$ cat config.mk
export PLATFORM = ihp-sg13g2
export DESIGN_NAME = ps2_rx_fifo
export DESIGN_NICKNAME = d
export VERILOG_FILES = /design/src/rtl/ps2_pkg.sv /design/src/rtl/ps2_byte_fifo.sv /design/src/rtl/ps2_rx_fifo.sv
export SDC_FILE = /design/constraint.sdc
export NUM_CORES = 1
export LEC_CHECK = 0
export ABC_AREA = 0
export BUFFER_PORTS_ARGS = -buffer_cell sg13g2_buf_2
export CAP_MARGIN = 20
export CORE_ASPECT_RATIO = 0.7
export CORE_MARGIN = 18
export CORE_UTILIZATION = 50
export DETAILED_ROUTE_END_ITERATION = 8
export PLACE_DENSITY = 0.7
export RECOVER_POWER = 100
export SETUP_SLACK_MARGIN = 0.3
export SYNTH_ARGS = -nofsm -noshare
export SYNTH_HDL_FRONTEND = slang
export SYNTH_HIERARCHICAL = 1
export SYNTH_SLANG_ARGS = --single-unit
$ cat constraint.sdc
create_clock -name ck -period 1.8 [get_ports ck]
set_input_delay 0.09 -clock ck [delete_from_list [all_inputs] [get_ports ck]]
set_output_delay 0.09 -clock ck [all_outputs]
set_load 0.01 [all_outputs]
$ cat src/rtl/ps2_pkg.sv
// Shared definitions for the PS/2 receive path: FSM encoding, frame geometry
// and the odd-parity helper.
package ps2_pkg;
  typedef enum logic [1:0] {
    ST_IDLE  = 2'd0,
    ST_RECV  = 2'd1,
    ST_CHECK = 2'd2
  } ps2_state_e;

  localparam int FRAME_BITS         = 11;
  localparam int PS2_TIMEOUT_100MHZ = 20000;

  // Odd parity holds when data and parity bit together carry an odd number of ones.
  function automatic logic odd_parity_ok(input logic [7:0] data, input logic par);
    return ^{data, par};
  endfunction
endpackage

$ cat src/rtl/ps2_byte_fifo.sv
// First-word-fall-through byte FIFO; a push into a full FIFO only lands when a
// pop frees the slot in the same cycle, otherwise the byte is dropped.
module ps2_byte_fifo #(
  parameter int DEPTH = 8
) (
  input  logic                       ck,
  input  logic                       reset,
  input  logic                       push,
  input  logic [7:0]                 push_data,
  input  logic                       pop,
  output logic [7:0]                 head,
  output logic [$clog2(DEPTH+1)-1:0] level,
  output logic                       full,
  output logic                       empty,
  output logic                       drop
);
  localparam int AW = $clog2(DEPTH);
  localparam int LW = $clog2(DEPTH+1);

  logic [DEPTH-1:0][7:0] mem_q, mem_d;
  logic [AW-1:0]         wr_ptr_q, wr_ptr_d, rd_ptr_q, rd_ptr_d;
  logic [LW-1:0]         level_q, level_d;
  logic                  do_pop, do_push;

  assign empty   = (level_q == '0);
  assign full    = (level_q == LW'(DEPTH));
  assign do_pop  = pop && !empty;
  assign do_push = push && (!full || do_pop);
  assign drop    = push && full && !do_pop;
  assign head    = empty ? 8'h00 : mem_q[rd_ptr_q];
  assign level   = level_q;

  always_comb begin
    mem_d = mem_q;
    if (do_push) mem_d[wr_ptr_q] = push_data;
    wr_ptr_d = wr_ptr_q + AW'(do_push);
    rd_ptr_d = rd_ptr_q + AW'(do_pop);
    level_d  = level_q + LW'(do_push) - LW'(do_pop);
  end

  always_ff @(posedge ck or posedge reset) begin
    if (reset) begin
      mem_q    <= '0;
      wr_ptr_q <= '0;
      rd_ptr_q <= '0;
      level_q  <= '0;
    end else begin
      mem_q    <= mem_d;
      wr_ptr_q <= wr_ptr_d;
      rd_ptr_q <= rd_ptr_d;
      level_q  <= level_d;
    end
  end
endmodule

$ cat src/rtl/ps2_rx_fifo.sv
// PS/2 device-to-host receiver: synchronise and filter the pins, deframe and
// check 11-bit frames, queue good bytes and inhibit the device near full.
module ps2_rx_fifo
  import ps2_pkg::*;
#(
  parameter int FILT_LEN    = 8,
  parameter int TIMEOUT_CYC = PS2_TIMEOUT_100MHZ,
  parameter int DEPTH       = 8,
  parameter int INHIBIT_LVL = DEPTH - 1
) (
  input  logic                       ck,
  input  logic                       reset,
  input  logic                       ps2_clk_in,
  input  logic                       ps2_data_in,
  output logic                       ps2_clk_oe,
  input  logic                       rd_en,
  output logic                       rd_valid,
  output logic [7:0]                 rd_data,
  output logic [$clog2(DEPTH+1)-1:0] level,
  output logic                       busy,
  output logic                       err_parity,
  output logic                       err_frame,
  output logic                       err_timeout,
  output logic                       overflow,
  input  logic                       clr_err
);
  localparam int TW = $clog2(TIMEOUT_CYC + 1);
  localparam int LW = $clog2(DEPTH + 1);

  logic [1:0]  clk_sync_q, clk_sync_d, data_sync_q, data_sync_d;
  logic        filt_clk_q, filt_clk_d;
  logic [7:0]  filt_cnt_q, filt_cnt_d;
  logic        fall, data_s;
  ps2_state_e  state_q, state_d;
  logic [9:0]  shift_q, shift_d;
  logic [3:0]  bit_cnt_q, bit_cnt_d;
  logic [TW-1:0] timer_q, timer_d;
  logic        oe_q, oe_d;
  logic [3:0]  err_q, err_d, err_set;  // {overflow, timeout, frame, parity}
  logic        push, set_frame, set_parity, set_tout, timed_out, par_ok;
  logic        fifo_full, fifo_empty, fifo_drop;

  assign clk_sync_d  = {clk_sync_q[0], ps2_clk_in};
  assign data_sync_d = {data_sync_q[0], ps2_data_in};
  assign data_s      = data_sync_q[1];

  // The filtered clock only follows a level held for FILT_LEN straight samples.
  always_comb begin
    filt_clk_d = filt_clk_q;
    filt_cnt_d = '0;
    if (clk_sync_q[1] != filt_clk_q) begin
      if (filt_cnt_q == 8'(FILT_LEN - 1)) filt_clk_d = clk_sync_q[1];
      else                                filt_cnt_d = filt_cnt_q + 8'd1;
    end
  end
  assign fall = filt_clk_q && !filt_clk_d;

  assign timed_out = (timer_q == TW'(TIMEOUT_CYC));
  assign par_ok    = odd_parity_ok(shift_q[7:0], shift_q[8]);

  always_ff @(posedge ck or posedge reset) begin
    if (reset) state_q <= ST_IDLE;
    else       state_q <= state_d;
  end

  always_comb begin
    state_d = state_q;
    case (state_q)
      ST_IDLE:  if (fall && !data_s) state_d = ST_RECV;
      ST_RECV: begin
        if (fall) begin
          if (bit_cnt_q == 4'(FRAME_BITS - 1)) state_d = ST_CHECK;
        end else if (timed_out) begin
          state_d = ST_IDLE;
        end
      end
      ST_CHECK: state_d = ST_IDLE;
      default:  state_d = ST_IDLE;
    endcase
  end

  always_comb begin
    busy       = (state_q != ST_IDLE);
    set_frame  = ((state_q == ST_IDLE) && fall && data_s) ||
                 ((state_q == ST_CHECK) && !shift_q[9]);
    set_parity = (state_q == ST_CHECK) && !par_ok;
    set_tout   = (state_q == ST_RECV) && !fall && timed_out;
    push       = (state_q == ST_CHECK) && shift_q[9] && par_ok;
  end

  // Shifter fills from the top so D0 ends in bit 0 and the stop bit in bit 9.
  always_comb begin
    shift_d   = shift_q;
    bit_cnt_d = bit_cnt_q;
    timer_d   = timer_q;
    case (state_q)
      ST_IDLE: if (fall && !data_s) begin
        bit_cnt_d = 4'd1;
        timer_d   = '0;
      end
      ST_RECV: if (fall) begin
        shift_d   = {data_s, shift_q[9:1]};
        bit_cnt_d = bit_cnt_q + 4'd1;
        timer_d   = '0;
      end else begin
        timer_d   = timer_q + TW'(1);
      end
      default: ;
    endcase
  end

  always_comb begin
    err_set = {fifo_drop, set_tout, set_frame, set_parity};
    err_d   = err_set | (err_q & {4{~clr_err}});
    if (oe_q) oe_d = (level >= LW'(INHIBIT_LVL));
    else      oe_d = (state_q == ST_IDLE) && !fall && (level >= LW'(INHIBIT_LVL));
  end

  always_ff @(posedge ck or posedge reset) begin
    if (reset) begin
      clk_sync_q  <= 2'b11;
      data_sync_q <= 2'b11;
      filt_clk_q  <= 1'b1;
      filt_cnt_q  <= '0;
      shift_q     <= '0;
      bit_cnt_q   <= '0;
      timer_q     <= '0;
      oe_q        <= 1'b0;
      err_q       <= '0;
    end else begin
      clk_sync_q  <= clk_sync_d;
      data_sync_q <= data_sync_d;
      filt_clk_q  <= filt_clk_d;
      filt_cnt_q  <= filt_cnt_d;
      shift_q     <= shift_d;
      bit_cnt_q   <= bit_cnt_d;
      timer_q     <= timer_d;
      oe_q        <= oe_d;
      err_q       <= err_d;
    end
  end

  ps2_byte_fifo #(.DEPTH(DEPTH)) u_fifo (
    .ck        (ck),
    .reset     (reset),
    .push      (push),
    .push_data (shift_q[7:0]),
    .pop       (rd_en),
    .head      (rd_data),
    .level     (level),
    .full      (fifo_full),
    .empty     (fifo_empty),
    .drop      (fifo_drop)
  );

  assign rd_valid    = !fifo_empty;
  assign ps2_clk_oe  = oe_q;
  assign err_parity  = err_q[0];
  assign err_frame   = err_q[1];
  assign err_timeout = err_q[2];
  assign overflow    = err_q[3];
endmodule
# [After elaboration in Yosys (flattened, before gate mapping)]
# Cells that the tools add are included.
[word_totals] regBits=123 latchBits=0 ram_bits=0 mem_bits_ro=0 inputBits=6 output_inout_bits=19 wordCells=104 memories=0
[op_classes] n_addsub=7 multipliers=0 n_div=0 magnitude_cmp=4 n_eq_ne=11 n_shift=0 n_mux=22 n_bitwise=3 n_reduce_logical=36
[ops] op="bitwise mux 64 bit" count=1
[ops] op="2-to-1 mux 8 bit" count=5
[ops] op="2-to-1 mux 15 bit" count=2
[ops] op="case mux 15 bit (2 select lines)" count=1
[ops] op="binary-select mux 8 bit (select 3 bit)" count=1
[ops] op="demux 8 bit (select 3 bit)" count=1
[ops] op="logical AND 1 bit" count=17
[ops] op="adder 15 x 1 -> 15 bit, second input constant" count=1
[ops] op="equality test 15 bit, second input constant" count=1
[ops] op="parity 9 bit" count=1
[ops] op="adder 8 x 1 -> 8 bit, second input constant" count=1
[ops] op="equality test 4 bit, second input constant" count=2
[ops] op="equality test 8 x 3 -> 1 bit, second input constant" count=1
[ops] op="zero test 1 bit" count=8
[ops] op="< comparator 3 x 4 -> 1 bit, second input constant" count=2
[ops] op="2-to-1 mux 2 bit" count=4
[ops] op="2-to-1 mux 4 bit" count=2
[ops] op="case mux 4 bit (2 select lines)" count=1
[ops] op="adder 3 x 1 -> 3 bit" count=2
[ops] op="inequality test 3 bit, second input constant" count=2
[ops] op="AND reduction 3 bit" count=2
[ops] op="adder 4 x 1 -> 4 bit" count=1
[ops] op="adder 4 x 1 -> 4 bit, second input constant" count=1
[ops] op="AND 4 bit" count=1
[ops] op="16 further kinds" count=22

# [Depth between registers and ports, before layout]
# Gate-level depths: netlist (run 1).
[logic_depth] ltp_word=9 mapped_depth=10 mapped_depth_nobuf=9

# [By module]
# The synthesis (run 1) kept the hierarchy.
[modules_own_cells] mod="ps2_byte_fifo" n_inst=1 cells_per_inst=293 area_per_inst_um2=6566.3 seq_area_each_um2=3625.2
[modules_own_cells] mod="ps2_rx_fifo" n_inst=1 cells_per_inst=237 area_per_inst_um2=4392.6 seq_area_each_um2=2400.5

# [Least setup slack after synthesis (run 1)]
# No wires, ideal clock.
[synth_path] kind="flip-flop to flip-flop" start="reg shift_q[7]" end="reg u_fifo/mem_q[1] (netlist name)" setup_time_ns=0.122 arrival_time_ns=1.640 required_ns=1.678 slack_ns=0.038 stages_incl_launch_ff=10 n_path_buf=1 synth_period_minus_slack_ns=1.762 path_cell_list="dfrbpq_1 xnor2_1 xnor2_1 xnor2_1 xnor2_1 and2_1 buf_1 nand2b_1 nor4_2 mux2_1"
[synth_between] elab_chain_len=3
[synth_lines] item="start: declaration" line="ps2_rx_fifo.sv:35" source="logic [9:0] shift_q, shift_d;"
[synth_lines] item="start signal: assignment" line="ps2_rx_fifo.sv:135" source="shift_q <= shift_d;"
[synth_lines] item="parity 9 bit" line="ps2_pkg.sv:15" source="return ^{data, par};"
[synth_lines] item="logical AND 1 bit" line="ps2_rx_fifo.sv:88" source="push = (state_q == ST_CHECK) && shift_q[9] && par_ok;"
[synth_lines] item="named net push" line="ps2_rx_fifo.sv:40" source="logic push, set_frame, set_parity, set_tout, timed_out, par_ok;"
[synth_lines] item="logical AND 1 bit" line="ps2_byte_fifo.sv:28" source="assign do_push = push && (!full || do_pop);"
[synth_lines] item="end signal: assignment" line="ps2_byte_fifo.sv:48" source="mem_q <= mem_d;"
[synth_lines] item="end: declaration" line="ps2_byte_fifo.sv:20" source="logic [DEPTH-1:0][7:0] mem_q, mem_d;"
# The timed path passes the listed nets, and every way through them passes these cells.
# A chain may end at the register's enable or synchronous reset.

# [Final worst setup path (run 1)]
[layout_path] start="reg shift_q[8]" end="reg u_fifo/mem_q[24] (netlist name)"
# Same word-level chain as after synthesis.

==> impl_metrics.tcl, run 1 <==
set metrics [dict create \
    fmax_ghz 0.597 \
    syn_nets 536 \
    vdd_drop_max_mv 8.44 \
    synthMuxAreaShare_pct 15.4 \
    cellLeakagePower_nw 612 \
    track_usage_pct 7.57 \
    worstSetupStartpointType "flip-flop" \
    synth-seq-area-share_pct 55.0 \
    core_um2 21400 \
    final.setup_skew_ns 0.00688 \
    fin_cells 675 \
    period_needed_ns 1.67 \
    cts_buffers 49 \
    grt_pass1_vias 4528 \
    hold_slack_ns 0.192 \
    dp_hpwl_um 12700 \
    synth_area_um2 11000 \
    io_buffers 24 \
    grt_first_pass_wirelength_um 30200 \
    yosysWarningCount 4 \
    finalHoldViolCount 0 \
    setup_viol 0 \
    cap_violations 0 \
    via_per_inst 6.53 \
    post_synth_num_cell_types 37 \
    worst_slew_pin_slew_ns 0.420 \
    yosys.area_share.xor_xnor_pct 3.18 \
    clock_sinks 123 \
    synthSimpleGateAreaFrac_pct 15.0 \
    first_pass_iters 4 \
    avgSynthCellArea_um2 20.7 \
    hold_path_class "reg2reg" \
    routed_wl_um 19300 \
    p_per_area_nw_per_um2 670 \
    pin_count 25 \
    wl_per_cell_um 28.6 \
    die_h_um 160 \
    clk_latency_ns 0.36 \
    n_tap_cell 0 \
    die-width_um 213 \
    syn_inst 530 \
    placementRows 32 \
    die-area_um2 34000 \
    violations "max-fanout violations" \
    endpoint_kind "flip-flop" \
    root_buffer "buf_8" \
    vias 4407 \
    synth_seq_cells 123 \
    h-tree-depth 5 \
    nets 677 \
    rsz0062_at_grt "yes" \
    final_cell_mix "118 x dfrbpq_1, 86 x buf_1, 75 x mux2_1, 58 x o21ai_1" \
    worstSetupPathType "reg2reg" \
    maxSlewHeadroom_pct 83.2 \
    cp_data_arrival_time_ns 1.92 \
    gp_congestion 0.466 \
    cts_tree "built" \
    grt-ovfl-total 0 \
    synth_compound_area_share_pct 7.17 \
    dp.cells 589 \
    final_common_cell "dfrbpq_1" \
    clockBufferDepth 3 \
    num_antenna_cells 0 \
    final.setup.tns_ns 0 \
    start_util_pct 51.3 \
    grt_max_degree 17 \
    final-max-slew-violation-count 0 \
    path_clk_slew_ns 0.02 \
    drc 0 \
    drive_above_1_share_pct 14.2 \
    synth_comb_area_leader "multiplexers" \
    antenna_left 0 \
    areaGrowthSynthToFinish_pct 20.9 \
    status "finished, violations left" \
    required_ns 2.05 \
    drt_iter0_drc 244 \
    drv_fanout 1 \
    antenna_found_initial 0 \
    post-route-period-util_pct 93.0 \
    crit_fanout 6 \
]
-- what timing repair did --
action                     in CTS  in global routing
hold endpoints to repair        9                  0
setup endpoints to repair      68                 87
pin swaps                       7                  6
hold buffers                    5                  0
setup buffers                  11                 15
gates resized for setup        18                 25
cloned                          0                  0
-- report_power, final --
group          internal, mW  switching (mW)  total, mW
combinational         0.594           0.586       1.18
sequential             3.88           0.122       4.00
clock                  2.64            1.06       3.70
total                  7.11            1.77       8.88
-- kinds of logic (layout without fill, tap and decap cells) --
family / Yosys count / in the layout
multiplexers: 84 / 84
buffers and inverters: 48 / 193
XOR/XNOR: 24 / 24
AO/OA/AOI/OAI: 84 / 84
AND/OR/NAND/NOR: 167 / 167
flip-flops: 123 / 123
-- worst paths after layout --
path	from	to	slack, ns	cells after the start
worst min register to register	clk_sync_q[0]	clk_sync_q[1]	0.19	0
worst min-delay path	clk_sync_q[0]	clk_sync_q[1]	0.19	0
max in group asynchronous	reset	u_fifo/rd_ptr_q[2]	0.70	5
min in group asynchronous	reset	clk_sync_q[1]	0.48	3
worst max register to register	shift_q[8]	u_fifo/mem_q[24]	0.13	10
worst max-delay path	shift_q[8]	u_fifo/mem_q[24]	0.13	10
-- state kept, by name, indices dropped and copies added, names as in the netlist --
signal	flops
timer_q	15
shift_q	10
u_fifo/mem_q	64
ps2_clk_oe	1
u_fifo/level	4
u_fifo/rd_ptr_q	3
clk_sync_q	2
data_sync_q	2
state_q	2
err_q	4
filt_cnt_q	8
bit_cnt_q	4
u_fifo/wr_ptr_q	3
filt_clk_q	1
-- routing by layer --
layer | track usage, % | routed length (um)
Metal2 | 18.2 | 9910
Metal5 | 0 | 0
Metal3 | 12.6 | 8860
Metal4 | 0.0258 | 530
-- layout make-up --
class | instances | area (um^2)
Clock buffer | 50 | 1510
Multi-Input combinational cell | 359 | 4470
Fill cell | 1013 | 8120
Clock inverter | 5 | 27.2
Timing Repair Buffer | 116 | 1090
Sequential cell | 123 | 6030
Inverter | 22 | 120
-- cell usage after synthesis --
library cell / instances / share of area (%)
or4_2: 1 / 0.15
buf_16: 3 / 1.2
mux4_1: 8 / 2.8
buf_1: 14 / 0.93
a21o_1: 4 / 0.46
nand3b_1: 7 / 0.81
nand2_1: 17 / 1.1
nand3_1: 11 / 0.91
inv_1: 22 / 1.1
or3_2: 1 / 0.13
and4_1: 4 / 0.53
nor4_2: 4 / 0.79
nand2b_2: 1 / 0.13
nand2b_1: 43 / 3.6
and2_1: 5 / 0.41
nor2b_1: 3 / 0.25
xor2_1: 9 / 1.2
nor4_1: 6 / 0.60
nand4_1: 9 / 0.89
or4_1: 4 / 0.53
nor2_1: 30 / 2.0
buf_8: 1 / 0.22
buf_2: 6 / 0.50
buf_4: 2 / 0.26
nor3_1: 6 / 0.50
nor3_2: 2 / 0.30
o21ai_1: 58 / 4.8
dfrbpq_1: 123 / 55
a21oi_2: 1 / 0.13
or3_1: 7 / 0.81
or2_1: 2 / 0.17
xnor2_1: 15 / 2.0
and3_1: 4 / 0.46
mux2_2: 1 / 0.18
a21oi_1: 19 / 1.6
mux2_1: 75 / 12
a22oi_1: 2 / 0.20
-- through the flow --
stage               area [um^2]  util [%]  setup WS, ns  total power, mW
global route              13300      62.0        0.0264             9.19
CTS                       13100      61.3         0.260             8.84
finish                    13300      62.0         0.126             8.88
global placement          11300      52.9         0.193             5.10
floorplan                 11000         -         0.122             4.84
detailed placement        11300      52.9         0.125             5.13
-- critical path, cell delays in order (launching register included) --
cell	delay (ns)
dfrbpq_1	0.20
xnor2_1	0.12
xnor2_1	0.12
xnor2_1	0.12
xnor2_1	0.13
and2_2	0.16
nand3_1	0.16
nand3b_1	0.22
buf_1	0.12
buf_2	0.08
mux2_1	0.13
Note: power is estimated with default switching activity, not from simulation.
==> inputs of run 2 (changes only) <==
ABC_AREA = 1   (was 0)
CTS_CLUSTER_DIAMETER = 150   (was not set)
HOLD_SLACK_MARGIN = 0.08   (was not set)
==> impl_metrics.tcl, run 2 <==
set metrics [dict create \
    root_buffer "buf_8" \
    antenna_left 0 \
    placementRows 32 \
    switchingPower_mw 1.26 \
    path_buf_inv 4 \
    cts_tree "built" \
    routed_wl_um 20600 \
    gp_congestion 0.485 \
    largest_reg_flops 64 \
    hold_path_class "reg2reg" \
    maxSlewHeadroom_pct 86.9 \
    grt-ovfl-total 0 \
    power.share.sequential_pct 48.7 \
    post-route-period-util_pct 93.3 \
    die-width_um 213 \
    synth_area_um2 10900 \
    clockBufferDepth 3 \
    rsz0062_at_grt "yes" \
    drv_fanout 1 \
    clock_power_share_pct 48.0 \
    path_clk_slew_ns 0.02 \
    finalHoldViolCount 0 \
    endpoint_kind "flip-flop" \
    vdd_drop_max_mv 7.30 \
    p_int_mw 6.43 \
    via_per_inst 6.10 \
    slowest_delay_ns 0.18 \
    dp_hpwl_um 13700 \
    n_tap_cell 0 \
    required_ns 2.03 \
    grt_first_pass_wirelength_um 31800 \
    die-area_um2 34000 \
    violations "max-fanout violations" \
    avgSynthCellArea_um2 15.9 \
    start_util_pct 51.3 \
    drc 0 \
    path_common_cell "xnor2_1" \
    wl_per_cell_um 24.1 \
    combPwrFrac_pct 3.3 \
    final_common_cell "dfrbpq_1" \
    status "finished, violations left" \
    final-max-slew-violation-count 0 \
    p_per_area_nw_per_um2 558 \
    period_needed_ns 1.68 \
    drt_iter0_drc 330 \
    clk_latency_ns 0.36 \
    h-tree-depth 5 \
    cellLeakagePower_nw 582 \
    final.setup_skew_ns 0.00662 \
    final.setup.tns_ns 0 \
    nets 855 \
    critPathSlowestCell "dfrbpq_1" \
    num_antenna_cells 0 \
    vias 5204 \
    areaGrowthSynthToFinish_pct 26.0 \
    antenna_found_initial 0 \
    crit_fanout 8 \
    worstSetupPathType "reg2reg" \
    fin_util_pct 64.7 \
    pin_count 25 \
    cp_cell_sequence "xnor2_1 > xnor2_1 > xnor2_1 > xnor2_1 > nor2_1 > nand2_2 > inv_2 > nand2b_2 > buf_2 > nor3_2 > buf_2 > buf_8 > nand2_2 > o21ai_1" \
    track_usage_pct 7.86 \
    cts_buffers 49 \
    cp_data_arrival_time_ns 1.91 \
    final_cell_mix "121 x dfrbpq_1, 115 x o21ai_1, 103 x inv_1, 91 x buf_1, 87 x nand2_1" \
    largestRegisters "u_fifo/mem_q x64, timer_q x15, shift_q x10" \
    first_pass_iters 5 \
    worstSetupStartpointType "flip-flop" \
    swShare_pct 16.4 \
    fmax_ghz 0.595 \
    path_delay_family "simple AND/OR/NAND/NOR gates" \
    setup_viol 0 \
    clock_sinks 123 \
    drive_above_1_share_pct 18.5 \
    io_buffers 24 \
    core_um2 21300 \
    die_h_um 160 \
    yosysWarningCount 4 \
    grt_max_degree 17 \
    cap_violations 0 \
    syn_inst 686 \
    syn_nets 692 \
    largest-register "u_fifo/mem_q" \
    worst_slew_pin_slew_ns 0.328 \
    grt_pass1_vias 5050 \
]
==> run 2: layout make-up <==
type	instances	area (um^2)
clock buffers	50	1510
inverters	103	577
fillers	1007	7530
multi-input cells	435	4090
flip-flops and latches	123	6030
clock inverters	5	27.2
repair buffers	137	1540
==> run 2: layer usage <==
metal	track usage, %	wire length (um)	up-vias
Metal1	-	-	2654
Metal2	18.8	10400	2393
Metal3	13.1	9310	157
Metal4	0.116	875	0
Metal5	0	0	-
==> run 2: power by group through the flow <==
stage,logic (mW),registers (mW),clock network (mW)
after global placement,0.241,3.77,0
after global routing,0.287,3.75,3.87
after CTS,0.257,3.75,3.71
final,0.250,3.75,3.69
after floorplan,0.188,3.77,0
after detailed placement,0.245,3.78,0
==> run 2: worst paths after layout <==
kind	slack [ns]	start	to	cells past startpoint
max	0.12	shift_q[3]	u_fifo/mem_q[34]	14
max reg2reg	0.12	shift_q[3]	u_fifo/mem_q[34]	14
min reg2reg	0.19	clk_sync_q[0]	clk_sync_q[1]	0
min in group asynchronous	0.52	reset	filt_clk_q	3
max in group asynchronous	0.71	reset	u_fifo/mem_q[30]	5
min	0.19	clk_sync_q[0]	clk_sync_q[1]	0
==> run 2: worst register-to-register path, stage delays in order (launching register included) <==
cell and delay (ns):
dfrbpq_1 0.18, xnor2_1 0.10, xnor2_1 0.12, xnor2_1 0.11
xnor2_1 0.12, nor2_1 0.17, nand2_2 0.10, inv_2 0.05
nand2b_2 0.07, buf_2 0.09, nor3_2 0.12, buf_2 0.13
buf_8 0.09, nand2_2 0.05, o21ai_1 0.06
==> run 2: timing repair <==
item,in CTS,in global routing
endpoints found under the setup margin,64,85
hold buffers,5,0
hold endpoints to repair,14,0
pin swaps,10,17
setup buffers,24,19
resized for setup,20,92
==> run 2: per-stage QoR <==
| step | power, mW | std cells | area, um^2 | setup slack (ns) | hold slack (ns) |
|---|---|---|---|---|---|
| final | 7.69 | 853 | 13800 | 0.121 | 0.194 |
| after global routing | 7.91 | 853 | 13800 | 0.0342 | 0.192 |
| after CTS | 7.71 | 834 | 13200 | 0.279 | 0.188 |
| after detailed placement | 4.02 | 750 | 11300 | 0.194 | 0.191 |
| after global placement | 4.01 | 750 | 11300 | 0.238 | 0.185 |
| after floorplan | 3.96 | 686 | 10900 | 0.307 | 0.141 |
==> inputs of run 3 (changes only) <==
SETUP_SLACK_MARGIN = not set   (was 0.3)
==> impl_metrics.tcl, run 3 (synthesized netlist as in run 2, its figures left out) <==
set metrics [dict create \
    core_um2 21300 \
    final.setup.tns_ns 0 \
    required_ns 2.04 \
    die-area_um2 34000 \
    cts_buffers 49 \
    r2r-end "u_fifo/mem_q[62]" \
    nets 827 \
    first_pass_iters 4 \
    cellLeakagePower_nw 605 \
    p_per_area_nw_per_um2 591 \
    rrSetupSlack_ns 0.13 \
    die_h_um 160 \
    crit_fanout 5 \
    largest-register "u_fifo/mem_q" \
    drv_fanout 1 \
    rr_startpoint "shift_q[0]" \
    worst_slew_pin_slew_ns 0.351 \
    vdd_drop_max_mv 13.4 \
    clockBufferDepth 3 \
    antenna_found_initial 0 \
    worstSetupPathType "reg2reg" \
    p_int_mw 6.43 \
    cap_violations 0 \
    switchingPower_mw 1.28 \
    whs_path_depth 3 \
    placementRows 32 \
    hold_path_class "in2reg" \
    clock_power_share_pct 47.9 \
    n_fill_cell 1081 \
    grt_max_degree 17 \
    dp_hpwl_um 14200 \
    pre_cts_slack_ns 0.113 \
    ff2ff_path_depth 13 \
    drc 0 \
    setup_viol 0 \
    power.share.sequential_pct 48.7 \
    start_util_pct 51.3 \
    drt_iter0_drc 328 \
    pin_count 25 \
    worstSetupStartpointType "flip-flop" \
    dp.cells 752 \
    routed_wl_um 20100 \
    finalHoldViolCount 0 \
    final_cell_mix "123 x dfrbpq_1, 117 x nand2_1, 115 x o21ai_1, 106 x inv_1, 78 x buf_1" \
    critPathSlowestCell "dfrbpq_1" \
    cts_tree "built" \
    fmax_ghz 0.599 \
    gp_congestion 0.497 \
    post-route-period-util_pct 92.8 \
    n_tap_cell 0 \
    fin_cells 824 \
    status "finished, violations left" \
    grt_pass1_vias 5173 \
    io_buffers 24 \
    period_needed_ns 1.67 \
    final_common_cell "dfrbpq_1" \
    slowest_delay_ns 0.18 \
    die-width_um 213 \
    endpoint_kind "flip-flop" \
    cp_data_arrival_time_ns 1.91 \
    cp_cell_sequence "xnor2_1 > xnor2_1 > xnor2_1 > xnor2_1 > nor2_2 > nand2_2 > inv_2 > nand2_2 > nor2_2 > nand2_2 > buf_2 > buf_1 > o21ai_1" \
    largest_reg_flops 64 \
    num_antenna_cells 0 \
    drive_above_1_share_pct 13.1 \
    violations "max-fanout violations" \
    min-delay-start "ps2_data_in" \
    final.setup_skew_ns 0.0191 \
    wl_per_cell_um 24.4 \
    setup_slack_ns 0.130 \
    vias 4983 \
    areaGrowthSynthToFinish_pct 19.3 \
    combPwrFrac_pct 3.4 \
    path_common_cell "xnor2_1" \
    clock_sinks 123 \
    maxSlewHeadroom_pct 86.0 \
    grt_first_pass_wirelength_um 32200 \
    root_buffer "buf_8" \
    h-tree-depth 5 \
    track_usage_pct 8.01 \
    swShare_pct 16.6 \
    path_clk_slew_ns 0.02 \
    antenna_left 0 \
    worstHoldEndpoint "data_sync_q[0]" \
    final-max-slew-violation-count 0 \
    clk_latency_ns 0.37 \
    largestRegisters "u_fifo/mem_q x64, timer_q x15, shift_q x10" \
    via_per_inst 6.05 \
    rsz0062_at_grt "yes" \
    grt-ovfl-total 0 \
]
run 3: power groups by stage:
| stage | registers, mW | logic (mW) | clock network (mW) |
|---|---|---|---|
| 2_1_floorplan | 3.77 | 0.187 | 0 |
| 3_3_place_gp | 3.77 | 0.244 | 0 |
| 3_5_place_dp | 3.78 | 0.253 | 0 |
| 4_1_cts | 3.75 | 0.264 | 3.70 |
| 5_1_grt | 3.76 | 0.292 | 3.86 |
| 6_report | 3.75 | 0.263 | 3.69 |
run 3: repair_timing:
action | CTS | global route
gates resized for setup | 0 | 6
endpoints found under the hold margin | 12 | 0
hold buffers | 5 | 0
endpoints found under the setup margin | 0 | 43
setup buffers | 0 | 13
run 3: final cells by class:
class                   count  area [um^2]  area share (%)
flip-flops and latches    123         6030            46.2
multi-input cells         435         3980            30.5
clock buffers              49         1500            11.5
repair buffers            109          938            7.19
inverters                 103          564            4.33
clock inverters             5         27.2           0.209
run 3: how the worst max path moves through the flow:
stage               cells after the start  slack [ns]       start                to
finish                                 13        0.13  shift_q[0]  u_fifo/mem_q[62]
global route                           12       -0.03  shift_q[3]  u_fifo/mem_q[59]
CTS                                    12        0.03  shift_q[0]  u_fifo/mem_q[59]
detailed placement                     12        0.11  shift_q[0]  u_fifo/mem_q[59]
global placement                       12        0.22  shift_q[0]  u_fifo/mem_q[41]
floorplan                               1        0.21       reset   u_fifo/level[0]
run 3: worst max-delay path, delay by kind of cell (launching register included):
kind	cells	cell delay (ns)
DFF	1	0.18
xor gates and xnor gates	4	0.49
buffers and inverters	3	0.27
AOI/OAI and AO/OA	1	0.09
and+or+nand+nor	5	0.52
run 3: routing by layer:
metal | global-route usage, % | wire (um) | up-vias
Metal2 | 18.7 | 10200 | 2299
Metal4 | 0.168 | 519 | 0
Metal1 | - | - | 2588
Metal3 | 13.7 | 9420 | 96
Metal5 | 0 | 0 | -
run 3: metrics by stage:
step	util, %	hold slack, ns	power, mW	instance area [um^2]
final	61.2	0.186	7.71	13000
after global routing	61.2	0.153	7.90	13000
after CTS	60.8	0.175	7.72	13000
after detailed placement	53.3	0.188	4.03	11300
after global placement	53.3	0.187	4.02	11300
after floorplan	-	0.141	3.96	10900
